## src/rtl/vend_dispense_ctrl.sv

```systemverilog
// vend_dispense_ctrl: runs the soda motor per sale, pays change nickel-by-nickel via hopper handshake, tracks stock and faults
module vend_dispense_ctrl #(
    parameter int MOTOR_CYCLES  = 8,
    parameter int EJECT_TIMEOUT = 16,
    parameter int NICKEL_W      = 6,
    parameter int NICKEL_INIT   = 31
) (
    input  logic                i_clk,
    input  logic                i_rst,
    input  logic                i_vend,
    input  logic [2:0]          i_change,
    input  logic                i_eject_ack,
    input  logic                i_refill,
    input  logic                i_fault_clr,
    output logic                o_busy,
    output logic                o_motor,
    output logic                o_eject_req,
    output logic                o_done,
    output logic                o_change_fault,
    output logic                o_nickel_low,
    output logic [NICKEL_W-1:0] o_nickel_cnt
);
    localparam int TMAX = MOTOR_CYCLES > EJECT_TIMEOUT ? MOTOR_CYCLES : EJECT_TIMEOUT;
    localparam int TW   = $clog2(TMAX + 1);
    typedef enum logic [2:0] {IDLE, MOTOR, EJECT, GAP, DONE, FAULT} state_t;
    state_t              state;
    logic [2:0]          rem;
    logic [TW-1:0]       tmr;
    logic [NICKEL_W-1:0] stock;
    logic                ack_ok;
    assign ack_ok         = state == EJECT && i_eject_ack;
    assign o_busy         = state != IDLE;
    assign o_motor        = state == MOTOR;
    assign o_eject_req    = state == EJECT;
    assign o_done         = state == DONE;
    assign o_change_fault = state == FAULT;
    assign o_nickel_cnt   = stock;
    assign o_nickel_low   = stock <= NICKEL_W'(4);
    // sale sequencer: shared timer counts motor run time and hopper ack timeout
    always_ff @(posedge i_clk) begin
        if (i_rst) begin
            state <= IDLE;
            rem   <= '0;
            tmr   <= '0;
        end else begin
            case (state)
                IDLE: if (i_vend) begin
                    rem   <= i_change > 3'd4 ? 3'd4 : i_change;
                    tmr   <= '0;
                    state <= MOTOR;
                end
                MOTOR: if (tmr == TW'(MOTOR_CYCLES - 1)) begin
                    tmr   <= '0;
                    state <= rem == 3'd0 ? DONE : stock == '0 ? FAULT : EJECT;
                end else begin
                    tmr <= tmr + TW'(1);
                end
                EJECT: if (i_eject_ack) begin
                    rem   <= rem - 3'd1;
                    tmr   <= '0;
                    state <= rem == 3'd1 ? DONE : GAP;
                end else if (tmr == TW'(EJECT_TIMEOUT - 1)) begin
                    tmr   <= '0;
                    state <= FAULT;
                end else begin
                    tmr <= tmr + TW'(1);
                end
                GAP:   state <= stock == '0 ? FAULT : EJECT;
                DONE:  state <= IDLE;
                FAULT: if (i_fault_clr) begin
                    rem   <= '0;
                    state <= IDLE;
                end
                default: state <= IDLE;
            endcase
        end
    end
    // hopper stock: refill beats a simultaneous ack, never wraps below zero
    always_ff @(posedge i_clk) begin
        if (i_rst || i_refill) stock <= NICKEL_W'(NICKEL_INIT);
        else if (ack_ok && stock != '0) stock <= stock - NICKEL_W'(1);
    end
endmodule

```

## config.mk

```make
export PLATFORM = asap7
export DESIGN_NAME = vend_dispense_ctrl
export DESIGN_NICKNAME = d
export VERILOG_FILES = /design/src/rtl/vend_dispense_ctrl.sv
export SDC_FILE = /design/constraint.sdc
export NUM_CORES = 1
export LEC_CHECK = 0
export BUFFER_PORTS_ARGS = -buffer_cell BUFx2_ASAP7_75t_R
export CORE_AREA = 1 1 7.2 7.4
export CORNER = BC
export CTS_CLUSTER_DIAMETER = 30
export DETAILED_ROUTE_END_ITERATION = 8
export DIE_AREA = 0 0 8.2 8.4
export PLACE_DENSITY = 0.69
export SETUP_SLACK_MARGIN = 20.0
export SLEW_MARGIN = 10
export SYNTH_ARGS = -nofsm -noshare
export SYNTH_HDL_FRONTEND = slang
export SYNTH_SLANG_ARGS = --single-unit
```

## constraint.sdc

```tcl
# times in ps, capacitances in fF
create_clock -name i_clk -period 195 [get_ports i_clk]
set_clock_uncertainty 5 [all_clocks]
set_input_delay 9.75 -clock i_clk [delete_from_list [all_inputs] [get_ports i_clk]]
set_output_delay 9.75 -clock i_clk [all_outputs]
set_load 3 [all_outputs]
```

==> metrics.txt, run 1 <==
number of slew-limit violations in the final report 0; drt total wl 350 µm; floorplan core area 38.2 µm²; run status complete, no violations; Max-Cap Viols 0; highest net fanout along the worst path 4; min setup slack post-route 13.3 ps; flops & latches, synth 17; mean number of vias per cell 6.33; top achievable clock speed 5500 MHz; area of the mapped netlist 16.5 µm²; count of nets after finishing 190; class of the tightest hold or removal check input pin to flip-flop; clock tree from TritonCTS done; setup repair after global routing missed its margin yes; number of DRC violations after detailed-routing iteration 0 72; CTS buffer count 3; WS Path Type flip-flop to flip-flop; insertion delay to the later sink of the worst-skew pair 34 ps; count of buffers inserted at the top-level ports 20; depth of the CTS H-tree 1; transition time at the pin with the least slew margin 45.0 ps; arrival time worst endpoint 205 ps; ports placed on the boundary 21; detailed-router iteration count before antenna repair 4; Critical Path RT 219 ps; starting density of the core 0.431; synthesized area per cell 0.118 µm²; total nets after synthesis 149; total of warnings raised by yosys 1; Area Growth Syn to Fin 30.4%; post-layout total power 0.720 mW; Setup Slack @ Placement 5.15 ps; standard-cell rows 23; Die X-Extent 8.20 µm; number of design rule violations left after detail routing 0; post-route cell area 21.5 µm²; Multi-input gate area 9.64 µm²; total negative setup slack 0 ps; first-pass GRT wire length 552 µm; number of instances in the synthesized netlist 140; main area contributors after synthesis DFFHQNx1 30%, OR3x1 9.0%, AO21x1 5.8%, NAND2x1 5.8%, INVx1 5.6%; final setup vio count 0; antenna violation net count after detailed routing 0; Critical Path End Type flip-flop; startpoint class of the critical path flip-flop; total vias in the final route 1431; count of endpoints failing hold in the final timing report 0; standard cell area after detailed placement 19.4 µm²; pin count of the biggest net entering global routing 14; remaining global-route overflow 0; number of unique standard cell types used by synthesis 30; FILL cells 215; GRT Resource Usage Total 0.0631; maximum buffer depth of the clock tree 2; global placement routability congestion 0.474; share of final-layout standard cells stronger than drive strength 1 0.411; leakage power 14.6 nW; master cell of the clock root buffer BUFx2; dominant register cell in the synthesized netlist DFFHQNx1; Inserted Diodes 0; mean routed wirelength per cell 1.55 µm; pwr dens 33500 mW/mm²; Period Utilization, post-route 0.932; time the final worst path needs with I/O delays and setup 182 ps; cell taking the most area after synthesis DFFHQNx1; vertical extent of the die 8.40 µm; worst slew margin relative to its limit 0.859; fraction of synthesized cell area taken by the top area cell type 0.301; clock transition time at the flip-flop clock pins of the worst setup and hold paths 25 ps; clk sink count 17; number of global-route vias before repair 1299; FF/Latch Area 4.99 µm²; worst ir drop on vdd 7820 µV; Synth async-reset ratio 0; detailed placement HPWL 247 µm; register area share after synthesis 0.301; die area 68.9 µm²
## state kept, by name (all words and copies together), names as in the netlist
name,flops
state,3
tmr,5
rem,3
o_nickel_cnt,6
## synthesized netlist by cell type (2+ instances only)
| library cell | n |
|---|---|
| AND5x1 | 2 |
| XNOR2x1 | 3 |
| OA21x2 | 3 |
| AND4x1 | 2 |
| AO32x1 | 6 |
| OR4x1 | 3 |
| NAND2x1 | 11 |
| BUFx2 | 3 |
| OR3x1 | 17 |
| OA211x2 | 6 |
| BUFx6f | 3 |
| INVx1 | 21 |
| AO221x1 | 2 |
| NOR2x1 | 2 |
| AND3x1 | 10 |
| XNOR2x2 | 2 |
| AND2x2 | 4 |
| AOI21x1 | 2 |
| AO21x1 | 11 |
| DFFHQNx1 | 17 |
## final timing paths
kind,startpoint,endpoint,slack [ps],depth (start not counted)
setup / recovery,state[0],state[0],13,6
hold reg to reg,tmr[4],tmr[4],44,1
setup reg to reg,state[0],state[0],13,6
hold / removal,i_rst,tmr[1],0.6,3
## layout by cell type (no fill, tap or decap), types with 6 or more instances in the layout
| cell type | Yosys | layout |
|---|---|---|
| BUFx2 | 3 | 25 |
| INVx1 | 21 | 19 |
| OR3x1 | 17 | 17 |
| DFFHQNx1 | 17 | 15 |
| BUFx3 | 0 | 14 |
| NAND2x1 | 11 | 11 |
| AO21x1 | 11 | 11 |
| AND3x1 | 10 | 10 |
| OA211x2 | 6 | 6 |
| AO32x1 | 6 | 6 |
| BUFx6f | 3 | 6 |
## through the flow
step,hold slack (ps),utilization,std cells
6_report,0.590,0.563,226
5_1_grt,0.305,0.563,226
4_1_cts,0.588,0.549,223
3_5_place_dp,28.5,0.506,208
3_3_place_gp,28.4,0.506,208
2_1_floorplan,13.7,-,140
## report_power, final
part / internal [mW] / switching, mW / leakage, nW / total, mW
Clock: 0.0555 / 0.0466 / 0.359 / 0.102
Combinational: 0.218 / 0.200 / 11.5 / 0.417
Sequential: 0.172 / 0.0284 / 2.65 / 0.201
Total: 0.445 / 0.275 / 14.6 / 0.720
## worst max-delay path, stage by stage (launching register included)
cell and delay [ps]:
DFFHQNx2 48, BUFx6f 16, NAND2x1 13, OR4x1 28
AO32x1 27, NAND2x1 16, OA211x2 23
## cell type report
cell class	count	share of cell area
clock buffer	4	0.0210
inverter	24	0.0590
multi-input combinational	92	0.448
sequential	17	0.232
tap	46	0.0624
timing repair buffer	43	0.178
## timing repair
action                                 in CTS  in global routing
hold buffers                                4                  0
pin swaps                                   5                  7
resized for setup                          13                  7
setup buffers                               7                  3
endpoints found under the hold margin      11                  0
setup endpoints to repair                  18                 18
## metal layers
layer	global-route usage	vias up	routed length, µm
M7	0	-	0
M5	0.0239	0	15
M6	0	0	0
M3	0.128	77	179
M1	-	566	-
M4	0.0186	17	30
M2	0.137	771	125
## cell families (layout without fill, tap and decap cells)
| logic type | Yosys count | in the layout | synth area share |
|---|---|---|---|
| AO/OA/AOI/OAI | 33 | 33 | 0.224 |
| XOR/XNOR | 5 | 5 | 0.0513 |
| buffers and inverters | 31 | 71 | 0.121 |
| flip-flops | 17 | 17 | 0.301 |
| AND/OR/NAND/NOR | 54 | 54 | 0.303 |
Power figures use the tool's default switching activity.
==> inputs of run 2 (changes only) <==
ABC_AREA = 1   (was unset)
CORE_AREA = 1 1 10 10.2   (was 1 1 7.2 7.4)
DIE_AREA = 0 0 11 11.2   (was 0 0 8.2 8.4)
PLACE_DENSITY = 0.46   (was 0.69)
==> metrics.txt, run 2 <==
non-filler cells in the finished layout 261; worst ir drop on vdd 6330 µV; number of global-route vias before repair 1257; GRT Resource Usage Total 0.0355; Internal Power 0.511 mW; number of slew-limit violations in the final report 0; insertion delay to the later sink of the worst-skew pair 36 ps; Max-Cap Viols 0; clock transition time at the flip-flop clock pins of the worst setup and hold paths 29 ps; pin count of the biggest net entering global routing 12; mean number of vias per cell 4.90; transition time at the pin with the least slew margin 82.1 ps; worst slew margin relative to its limit 0.743; cell taking the most area after synthesis DFFHQNx1; time the final worst path needs with I/O delays and setup 178 ps; switching share of total power 0.448; Most Frequent Cell on Critical Path NAND2x2; area of the mapped netlist 19.7 µm²; total of warnings raised by yosys 1; flops & latches, synth 17; synthesized area per cell 0.123 µm²; vertical extent of the die 11.2 µm; class of the tightest hold or removal check input pin to flip-flop; worst hold path endpoint rem[2]; hold path startpoint i_change[2]; Sequential Power Share 0.230; final standard cell utilization of the core 0.313; startpoint class of the critical path flip-flop; floorplan core area 79.9 µm²; detailed placement HPWL 283 µm; clock tree from TritonCTS done; depth of the CTS H-tree 1; relative contribution of the clock network to total power 0.152; leading cell type by number of instances after synthesis INVx1; Worst Hold Path Cells 5; register area share after synthesis 0.252; number of DRC violations after detailed-routing iteration 0 3; ranking of synthesized cells by instance count 23 x INVx1, 17 x DFFHQNx1, 15 x OA21x2, 14 x NAND2x1, 14 x OAI21x1; FILL cells 390; fraction of synthesized cell area taken by the top area cell type 0.252; commonest non-fill, non-tap cells in the layout 25 x BUFx2, 22 x INVx1, 15 x OA21x2; Synth async-reset ratio 0; drt total wl 347 µm; Slowest Stage Delay on Critical Path 55 ps; run status complete, no violations; CTS buffer count 3; highest net fanout along the worst path 6; number of instances in the synthesized netlist 160; first-pass GRT wire length 569 µm; arrival time worst endpoint 204 ps; flip-flop count of the largest register, all copies and words added 6; net switching power 0.414 mW; master cell of the clock root buffer BUFx2; worst reg-to-reg setup slack 17 ps; count of nets after finishing 205; total negative setup slack 0 ps; post-layout total power 0.925 mW; maximum buffer depth of the clock tree 2; leakage power 16.2 nW; detailed-router iteration count before antenna repair 2; pwr dens 37000 mW/mm²; Critical Path RT 221 ps; final setup vio count 0; share of final-layout standard cells stronger than drive strength 1 0.513; starting density of the core 0.247; post-route cell area 25.0 µm²; count of buffers inserted at the top-level ports 20; path depth of the worst reg2reg path 6; standard cell area after detailed placement 23.2 µm²; Period Utilization, post-route 0.915; global placement routability congestion 0.540; standard-cell rows 33; most frequent standard cell in the layout excluding fill and tap cells BUFx2; Inserted Diodes 0; die area 123 µm²; WS Path Type flip-flop to flip-flop; number of design rule violations left after detail routing 0; standard cell with the maximum stage delay on the critical path DFFHQNx2; Area Growth Syn to Fin 26.9%; top achievable clock speed 5600 MHz; dominant register cell in the synthesized netlist DFFHQNx1; Die X-Extent 11 µm; mean routed wirelength per cell 1.33 µm; Critical Path End Type flip-flop; antenna violation net count after detailed routing 0; setup repair after global routing missed its margin yes; total nets after synthesis 169; endpoint of the worst-slack reg-to-reg timing path o_nickel_cnt[5]; ports placed on the boundary 21; part of the total power dissipated in combinational logic 0.618; main area contributors after synthesis DFFHQNx1 25%, OAI21x1 8.3%, OA21x2 7.8%, NAND2x1 6.2%, NOR2x2 5.9%; ordered list of cells on the worst path NAND2x2 > NOR2x2 > NAND2x2 > NOR2x2 > NAND2x2 > OA211x2; clk sink count 17; count of endpoints failing hold in the final timing report 0; remaining global-route overflow 0; number of unique standard cell types used by synthesis 26; Cell Count Post-Placement 249; total vias in the final route 1278; R2R Path Start state[2]
run 2: changes by cell type after synthesis, sizes merged, moves of 8 or more:
cell / delta
OAI21: +13
AND3: -8
NAND2: +9
NAND3: +8
NOR2: +16
OR3: -18
OA21: +12
run 2: cell type report:
type                       instances  area (µm²)  share of cell area
timing repair buffer              37        2.97               0.119
inverter                          27        1.27              0.0508
tap                               66        1.92              0.0770
clock buffer                       4       0.656              0.0263
sequential                        17        5.00               0.200
multi-input combinational        110        13.2               0.527
run 2: worst max-delay path, delay by kind of cell (launching register included):
family,cells,cell delay (ps)
and+or+nand+nor,5,87
AOI/OAI and AO/OA,1,23
DFF,1,55
run 2: metrics by stage:
step                      hold WS, ps  worst slack, ps
after floorplan                  16.7             19.7
after global placement           33.8             9.69
after detailed placement         33.6             7.99
after CTS                        1.75             15.6
after global routing             1.06             10.9
final                            1.29             16.5
run 2: cell families after synthesis:
| kind of cell | count (synthesis) | share of synthesized area |
|---|---|---|
| flops | 17 | 0.252 |
| compound gates | 41 | 0.231 |
| xor+xnor | 5 | 0.0407 |
| buf+inv | 33 | 0.0962 |
| simple gates | 64 | 0.380 |
run 2: timing repair:
item | 4_1_cts | 5_1_grt
setup buffers | 3 | 1
resized for setup | 6 | 4
endpoints found under the hold margin | 4 | 0
setup endpoints to repair | 14 | 16
hold buffers | 4 | 0
pin swaps | 4 | 7
run 2: power groups by stage:
stage	sequential, mW	combinational [mW]	clock (mW)
after floorplan	0.200	0.476	0
after global placement	0.218	0.530	0
after detailed placement	0.218	0.526	0
after CTS	0.213	0.562	0.143
after global routing	0.216	0.600	0.148
final	0.213	0.571	0.141
run 2: how the worst max path moves through the flow:
stage                        start              end  slack, ps
final                     state[2]  o_nickel_cnt[5]         17
after global placement    state[0]         state[2]         10
after global routing      state[0]         state[0]         11
after detailed placement  state[0]         state[0]          8
after floorplan           state[0]           tmr[1]         20
after CTS                 state[2]          o_motor         16
run 2: per-layer routing:
metal  track usage  vias up  wire [µm]
M5          0.0117        0         11
M7               0        -          0
M4          0.0133       17         16
M3          0.0673       33        164
M1               -      574          -
M2          0.0807      654        155
M6               0        0          0
